$ cat config.mk
export PLATFORM = asap7
export DESIGN_NAME = qam16_demod
export DESIGN_NICKNAME = d
export VERILOG_FILES = /design/src/rtl/qam16_demod.sv
export SDC_FILE = /design/constraint.sdc
export NUM_CORES = 2
export LEC_CHECK = 0
export ABC_AREA = 0
export BUFFER_PORTS_ARGS = -buffer_cell BUFx3_ASAP7_75t_R
export CAP_MARGIN = 30
export CORE_ASPECT_RATIO = 0.9
export CORE_MARGIN = 2
export CORE_UTILIZATION = 58
export CORNER = WC
export DETAILED_ROUTE_END_ITERATION = 10
export MAX_ROUTING_LAYER = M5
export PLACE_DENSITY = 0.77
export SYNTH_ARGS = -nofsm -noshare
export SYNTH_HDL_FRONTEND = slang
export SYNTH_SLANG_ARGS = --single-unit
$ cat constraint.sdc
# times in ps, capacitances in fF
create_clock -name clk -period 2180 [get_ports clk]
set_input_delay 109 -clock clk [delete_from_list [all_inputs] [get_ports clk]]
set_output_delay 109 -clock clk [all_outputs]
set_load 3 [all_outputs]
$ cat src/rtl/qam16_demod.sv
// Coherent 16-QAM demapper: I/Q integrate-and-dump correlators, quadrant and
// amplitude slicer, and an MSB-first serializer for the decided 4-bit code.
// Pipeline: input capture -> multiply -> accumulate -> slice/serialize, so a
// symbol whose last sample is accepted at edge T is decided at edge T+3.
module qam16_demod #(
  parameter int unsigned SYM_LEN = 16,
  parameter int unsigned ACC_W   = 42
) (
  input  logic                    clk,
  input  logic                    reset,
  input  logic signed [17:0]      sample_in,
  input  logic signed [15:0]      cos_ref,
  input  logic signed [15:0]      sin_ref,
  input  logic                    sample_valid,
  input  logic                    sym_sync,
  input  logic [ACC_W-1:0]        thresh,
  output logic [3:0]              sym_out,
  output logic                    sym_valid,
  output logic                    bit_out,
  output logic                    bit_valid
);

  localparam int unsigned CntW = (SYM_LEN > 1) ? $clog2(SYM_LEN) : 1;
  localparam logic [CntW-1:0] LastCnt = CntW'(SYM_LEN - 1);

  // Sample position bookkeeping
  logic [CntW-1:0] scnt_q;
  logic [CntW-1:0] cur_cnt;
  logic            in_start;
  logic            in_last;

  // Input capture stage
  logic                s0_valid_q;
  logic                s0_start_q;
  logic                s0_last_q;
  logic signed [17:0]  s0_sample_q;
  logic signed [15:0]  s0_cos_q;
  logic signed [15:0]  s0_sin_q;

  // Multiply stage
  logic signed [33:0]  pi_d;
  logic signed [33:0]  pq_d;
  logic signed [33:0]  pi_q;
  logic signed [33:0]  pq_q;
  logic                s1_valid_q;
  logic                s1_start_q;
  logic                s1_last_q;

  // Accumulate stage
  logic signed [ACC_W-1:0] pi_ext;
  logic signed [ACC_W-1:0] pq_ext;
  logic signed [ACC_W-1:0] acc_re_q;
  logic signed [ACC_W-1:0] acc_im_q;
  logic                    dump_q;

  // Slicer and serializer
  logic             neg_i;
  logic             neg_q;
  logic [ACC_W:0]   mag_i;
  logic [ACC_W:0]   mag_q;
  logic [3:0]       code;
  logic [3:0]       sh_q;
  logic [1:0]       bcnt_q;
  logic             busy_q;

  // Position of the incoming sample; a qualified sync restarts the symbol
  always_comb begin
    cur_cnt  = sym_sync ? '0 : scnt_q;
    in_start = (cur_cnt == '0);
    in_last  = (cur_cnt == LastCnt);
  end

  // Capture the qualified sample with its start/last flags and advance the counter
  always_ff @(posedge clk) begin
    if (reset) begin
      scnt_q      <= '0;
      s0_valid_q  <= 1'b0;
      s0_start_q  <= 1'b0;
      s0_last_q   <= 1'b0;
      s0_sample_q <= '0;
      s0_cos_q    <= '0;
      s0_sin_q    <= '0;
    end else begin
      s0_valid_q <= sample_valid;
      if (sample_valid) begin
        s0_sample_q <= sample_in;
        s0_cos_q    <= cos_ref;
        s0_sin_q    <= sin_ref;
        s0_start_q  <= in_start;
        s0_last_q   <= in_last;
        scnt_q      <= in_last ? '0 : cur_cnt + CntW'(1);
      end
    end
  end

  // Signed 18x16 products; the low 34 bits of a 34x34 product are exact here
  always_comb begin
    pi_d = $signed({{16{s0_sample_q[17]}}, s0_sample_q}) * $signed({{18{s0_cos_q[15]}}, s0_cos_q});
    pq_d = $signed({{16{s0_sample_q[17]}}, s0_sample_q}) * $signed({{18{s0_sin_q[15]}}, s0_sin_q});
  end

  // Register products and delay the sample flags alongside them
  always_ff @(posedge clk) begin
    if (reset) begin
      pi_q       <= '0;
      pq_q       <= '0;
      s1_valid_q <= 1'b0;
      s1_start_q <= 1'b0;
      s1_last_q  <= 1'b0;
    end else begin
      s1_valid_q <= s0_valid_q;
      if (s0_valid_q) begin
        pi_q       <= pi_d;
        pq_q       <= pq_d;
        s1_start_q <= s0_start_q;
        s1_last_q  <= s0_last_q;
      end
    end
  end

  // Sign-extend products to accumulator width
  always_comb begin
    pi_ext = {{(ACC_W-34){pi_q[33]}}, pi_q};
    pq_ext = {{(ACC_W-34){pq_q[33]}}, pq_q};
  end

  // Integrate-and-dump: a start product reloads, the last product flags the dump
  always_ff @(posedge clk) begin
    if (reset) begin
      acc_re_q <= '0;
      acc_im_q <= '0;
      dump_q   <= 1'b0;
    end else begin
      dump_q <= s1_valid_q & s1_last_q;
      if (s1_valid_q) begin
        acc_re_q <= s1_start_q ? pi_ext : acc_re_q + pi_ext;
        acc_im_q <= s1_start_q ? pq_ext : acc_im_q + pq_ext;
      end
    end
  end

  // Slice: quadrant from signs, amplitude bits from magnitudes (one extra bit
  // so the most negative accumulation does not wrap)
  always_comb begin
    neg_i = acc_re_q[ACC_W-1];
    neg_q = acc_im_q[ACC_W-1];
    mag_i = neg_i ? ({1'b0, ~acc_re_q} + {{ACC_W{1'b0}}, 1'b1}) : {1'b0, acc_re_q};
    mag_q = neg_q ? ({1'b0, ~acc_im_q} + {{ACC_W{1'b0}}, 1'b1}) : {1'b0, acc_im_q};
    code  = {neg_q, neg_i ^ neg_q, (mag_q >= {1'b0, thresh}), (mag_i >= {1'b0, thresh})};
  end

  // Register the decision and shift it out MSB first; a new load restarts at MSB
  always_ff @(posedge clk) begin
    if (reset) begin
      sym_out   <= '0;
      sym_valid <= 1'b0;
      sh_q      <= '0;
      bcnt_q    <= '0;
      busy_q    <= 1'b0;
    end else begin
      sym_valid <= dump_q;
      if (dump_q) begin
        sym_out <= code;
        sh_q    <= code;
        bcnt_q  <= '0;
        busy_q  <= 1'b1;
      end else if (busy_q) begin
        sh_q    <= {sh_q[2:0], 1'b0};
        bcnt_q  <= bcnt_q + 2'd1;
        busy_q  <= (bcnt_q != 2'd3);
      end
    end
  end

  assign bit_out   = busy_q & sh_q[3];
  assign bit_valid = busy_q;

endmodule

After elaboration in Yosys (flattened, before gate mapping). Index checks and enable logic that the tools add are counted.

Input port bits: 96. Logic and storage cells: 50. Register bits after elaboration: 225.

Add/subtract/negate cells: 6. Bitwise gates (word level): 5. Multiplexer cells: 10. Multipliers: 2. Reduce and logical (&&, ||, !) cells: 3. Eq/ne operators: 2. Order comparisons: 2.

Operators with widths (number): adder 42 x 1 -> 43 bit (second input constant) (2); greater-or-equal comparator 43 x 42 -> 1 bit (2); two-way mux 43 bit (2); adder 42 x 34 -> 42 bit (2); two-way mux 42 bit (2); inverter 42 bit (2); multiplier 18 x 16 -> 34 bit (2); two-way mux 4 bit (4); adder 4 x 1 -> 4 bit (second input constant) (1); == test 4 bit (second input constant) (1); logical NOT 4 bit (1); adder 2 x 1 -> 2 bit (second input constant) (1); AND 1 bit (2); two-way mux 1 bit (2); inequality test 2 bit (second input constant) (1); nonzero test 2 bit (1); OR reduction 2 bit (1); XOR 1 bit (1).

Longest topological paths before layout.
Depth after elaboration: 5. Depth in mapped cells: 33. Depth with buffers taken out: 29.

Least setup slack after synthesis. No wires, ideal clock.

Path type: flip-flop to flip-flop. Start: reg s0_sample_q[17]. End: reg pq_q[32]. Path buffers: 5. Setup time: 29.8 ps. Path slack: 571.4 ps. Cell stages (with the launch flop): 30. Data arrival time: 1578.9 ps. Path through: DFFHQNx1 -> BUFx2 -> BUFx2 -> BUFx2 -> BUFx2 -> BUFx2 -> NOR2x1 -> FAx1 -> INVx1 -> FAx1 -> INVx1 -> FAx1 -> INVx1 -> FAx1 -> INVx1 -> FAx1 -> INVx1 -> FAx1 -> XOR2x2 -> NAND2x1 -> OR3x1 -> OA21x2 -> MAJx2 -> AO211x2 -> OR3x1 -> AO32x1 -> OA33x2 -> AO221x1 -> NAND2x1 -> AO221x1.

Word-level cells in the longest chain between the ends: 1.

Ends and longest elaborated chain: start: declaration (line 36) `logic signed [17:0] s0_sample_q;`; start signal: assignment (line 86) `s0_sample_q <= sample_in;`; multiplier 18 x 16 -> 34 bit (line 99) `pq_d = $signed({{16{s0_sample_q[17]}}, s0_sample_q}) * $signed({{18{s0_sin_q[15]}}, s0_sin_q});`; end signal: assignment (line 114) `pq_q <= pq_d;`; end: declaration (line 44) `logic signed [33:0] pq_q;`.

No other way between the ends. A chain may end at the register's enable or synchronous reset.

Final worst setup path.
Start: reg s0_sample_q[5]. End: reg pq_q[32].

Same word-level chain as after synthesis.

==> impl_metrics.toml <==
[run_status]
status = "completed"

[cts]
postCtsHoldBufs = 0
cts.repair.resized = 0
cts_root_buf = "BUFx8"
h-tree-depth = 1
clock_sinks = 225
tritoncts = "done"
clk_latency_ps = 128
clkSlewWorstSetupHoldPaths_ps = 28
numCtsBuffers = 16
cts_buffer_depth = 3
post_cts.repair.setup_buffers = 0

[critical_path]
worstSetupPathType = "register to register"
r2r-end = "pq_q[32]"
path_common_cell = "FAx1"
crit_arrival_ps = 1801
cp-end-kind = "register"
critPathTopFamily = "adder cells"
crit_path_max_incr_delay_ps = 164
startpoint_type = "register"
r2r-start = "s0_sample_q[5]"
slowest_stage = "DFFHQNx2"
path_cells = "BUFx2, NOR2x1, FAx1, INVx1, FAx1, NOR3x2, FAx1, XOR2x2, FAx1, INVx1, FAx1, MAJx2, MAJx2, OA211x2, OA31x2, OA21x2, MAJx2, AO211x2, OR3x1, AO32x1, OA33x2, AO221x1, AND4x1, AO221x1"
cp_data_required_time_ps = 2296
cp_max_fo = 21
cp.depth = 24
crit_buf_inv = 3
reg2reg_depth = 24
rrSetupSlack_ps = 495

[final_layout]
mostFrequentLayoutCells = "INVx1 (1,086), NOR2x1 (674), FAx1 (526), NAND2x1 (277), AO21x1 (254)"
final.fill_count = 5569
instances_no_fill = 5641
layout-drive-gt1-share_pct = 30.68
diodes = 0
final_common_cell = "INVx1"
area_delta_synth_final_pct = -1.240
finalNetCount = 5967

[die]
num_rows = 114
die_w_um = 38.48
coreArea_um2 = 1059
start_util_pct = 58.62
die-area_um2 = 1348
ioPinCount = 103
die_h_um = 35.03

[synth]
yosys_warnings = 1
synth-xor-area-share_pct = 11.17
synth_nets = 6302
syn_area_um2 = 620.7
synth_comb_area_leader = "simple AND/OR/NAND/NOR gates"
synth_seq_area_share_pct = 10.57
synth_compound_area_share_pct = 18.88
yosys.area_share.simple_pct = 24.76
postSynthCellCount = 5680
syn_avg_cell_area_um2 = 0.1093
yosys.cell_types.count = 49
ys_ff_latch = 225
synthAdderAreaFrac_pct = 20.87

[global_route]
grt_usage_pct = 14.65
grt_pass1_wl_mm = 20.42
grt_pass1_vias = 39760
grt-ovfl-total = 0
grt_max_degree = 72

[timing]
setup_tns_ps = 0
post-route-period-util_pct = 77.28
rsz0062_at_grt = "false"
fmax_mhz = 593.5
tightest_slew_ps = 284.0
finalSetupViolCount = 0
hold_viol = 0
drv_slew = 0
slew_headroom_pct = 11.26
fin_crit_ps = 1685
skew_ps = 13.43

[power]
seqPwrFrac_pct = 19.0
ir_drop_v = 0.0007646
clkPwrFrac_pct = 11.5
pwr-share-comb_pct = 69.4
p_switching_w = 0.0003477
p_sw_share_pct = 44.35
leakagePower_nw = 7588
powerDensity_nw_per_um2 = 1279
internal_power_w = 0.0004287

[routing]
ant_nets = 0
firstDrtPassIters = 4
drc = 0
routed_via_density = 7.772
first_iter_violations = 1234
wl_mm = 12.79
wl_per_cell_um = 2.268
num_vias = 43840

[placement]
dp_hpwl_mm = 10.25
gp_congestion = 0.6717
port_buffers = 102
dp.cells = 5613

[worst_hold_path]
worstHoldPathCells = 2
min_from = "cos_ref[11]"
whs_endpoint = "s0_cos_q[11]"
hold_class = "primary input to register"

[job]
drv_cap = 0
routing by layer:
metal  GRT usage [%]  wire (µm)  vias up
M1                 -          -    16030
M2             28.79       4785    24500
M3             21.63       5976     3158
M4             3.452       1857      157
M5            0.9578        174        0
M6                 -          0        0
M7                 -          0        -
through the flow:
stage	cell area (µm²)	util (%)	hold WS (ps)	total power [W]	worst slack, ps
CTS	613.0	57.89	19.07	0.0007838	501.8
global route	613.0	57.89	15.41	0.0008168	434.6
global placement	605.6	57.20	89.32	0.0006885	537.9
finish	613.0	57.89	24.41	0.0007840	495.2
detailed placement	605.6	57.20	88.09	0.0006953	510.9
floorplan	620.7	-	84.26	0.0006535	571.4
cell type report:
cell class	instances	area [µm²]	area share, %
repair buffers	158	13.34	2.176
well taps	286	8.340	1.361
multi-input cells	3853	469.7	76.63
clock inverters	5	0.9477	0.1546
flip-flops and latches	225	66.25	10.81
inverters	1091	47.90	7.814
clock buffers	23	6.444	1.051
cell usage after synthesis, drive strengths merged:
| master | n | area, µm² |
|---|---|---|
| AO21 | 255 | 22.32 |
| NAND3 | 11 | 1.764 |
| OA33 | 1 | 0.1458 |
| AO33 | 1 | 0.1458 |
| OA21 | 232 | 23.68 |
| OR3 | 157 | 13.73 |
| OR2 | 188 | 16.45 |
| OA22 | 22 | 3.208 |
| MAJ | 169 | 22.18 |
| AND2 | 148 | 13.01 |
| AO221 | 16 | 2.347 |
| XOR2 | 184 | 29.51 |
| AO32 | 66 | 7.698 |
| INV | 1091 | 47.72 |
| AO222 | 5 | 0.8748 |
| AND4 | 42 | 4.301 |
| XNOR2 | 248 | 39.83 |
| NAND2 | 277 | 24.23 |
| DFFHQN | 225 | 65.61 |
| AOI211 | 6 | 1.050 |
| AO22 | 27 | 3.543 |
| NOR3 | 6 | 1.094 |
| OR4 | 30 | 3.062 |
| AO211 | 5 | 1.166 |
| OA211 | 168 | 19.60 |
| AO31 | 11 | 2.566 |
| OA222 | 14 | 2.449 |
| OAI22 | 14 | 2.041 |
| BUF | 511 | 37.59 |
| OA31 | 7 | 1.531 |
| OAI21 | 51 | 5.949 |
| AOI21 | 67 | 7.815 |
| OR5 | 11 | 1.283 |
| AOI221 | 5 | 1.021 |
| FA | 526 | 107.4 |
| AND5 | 20 | 4.082 |
| AND3 | 134 | 11.72 |
| NOR2 | 674 | 58.96 |
| AOI22 | 55 | 8.019 |
state kept, by name (all words and copies together), names as in the netlist:
signal,count
s0_sample_q,18
s0_sin_q,16
bcnt_q,2
s0_valid_q,1
s0_last_q,1
s1_valid_q,1
pq_q,34
sym_valid,1
sh_q,4
scnt_q,4
s0_start_q,1
pi_q,34
bit_valid,1
acc_im_q,42
s0_cos_q,16
s1_last_q,1
acc_re_q,42
sym_out,4
s1_start_q,1
dump_q,1
kinds of logic (layout without fill, tap and decap cells):
kind of cell,Yosys count,after routing
and+or+nand+nor,1698,1698
adders and majority gates,695,695
buffers and inverters,1602,1277
AOI/OAI and AO/OA,1028,1028
xor gates and xnor gates,432,432
DFF,225,225
how the worst max path moves through the flow:
| stage | startpoint | end | slack [ps] |
|---|---|---|---|
| 4_1_cts | s0_sample_q[5] | pq_q[32] | 502 |
| 2_1_floorplan | s0_sample_q[17] | pq_q[32] | 571 |
| 3_5_place_dp | s0_sample_q[5] | pq_q[32] | 511 |
| 6_report | s0_sample_q[5] | pq_q[32] | 495 |
| 5_1_grt | s0_sample_q[4] | pq_q[32] | 435 |
| 3_3_place_gp | s0_sample_q[4] | pq_q[32] | 538 |
power by group through the flow:
stage	registers (W)	clock network [W]	logic, W
after floorplan	0.000123	0	0.000530
after CTS	0.000148	0.0000914	0.000544
after global routing	0.000151	0.0000947	0.000572
after detailed placement	0.000152	0	0.000544
final	0.000149	0.0000905	0.000544
after global placement	0.000151	0	0.000537
(Power assumes the default switching activity.)
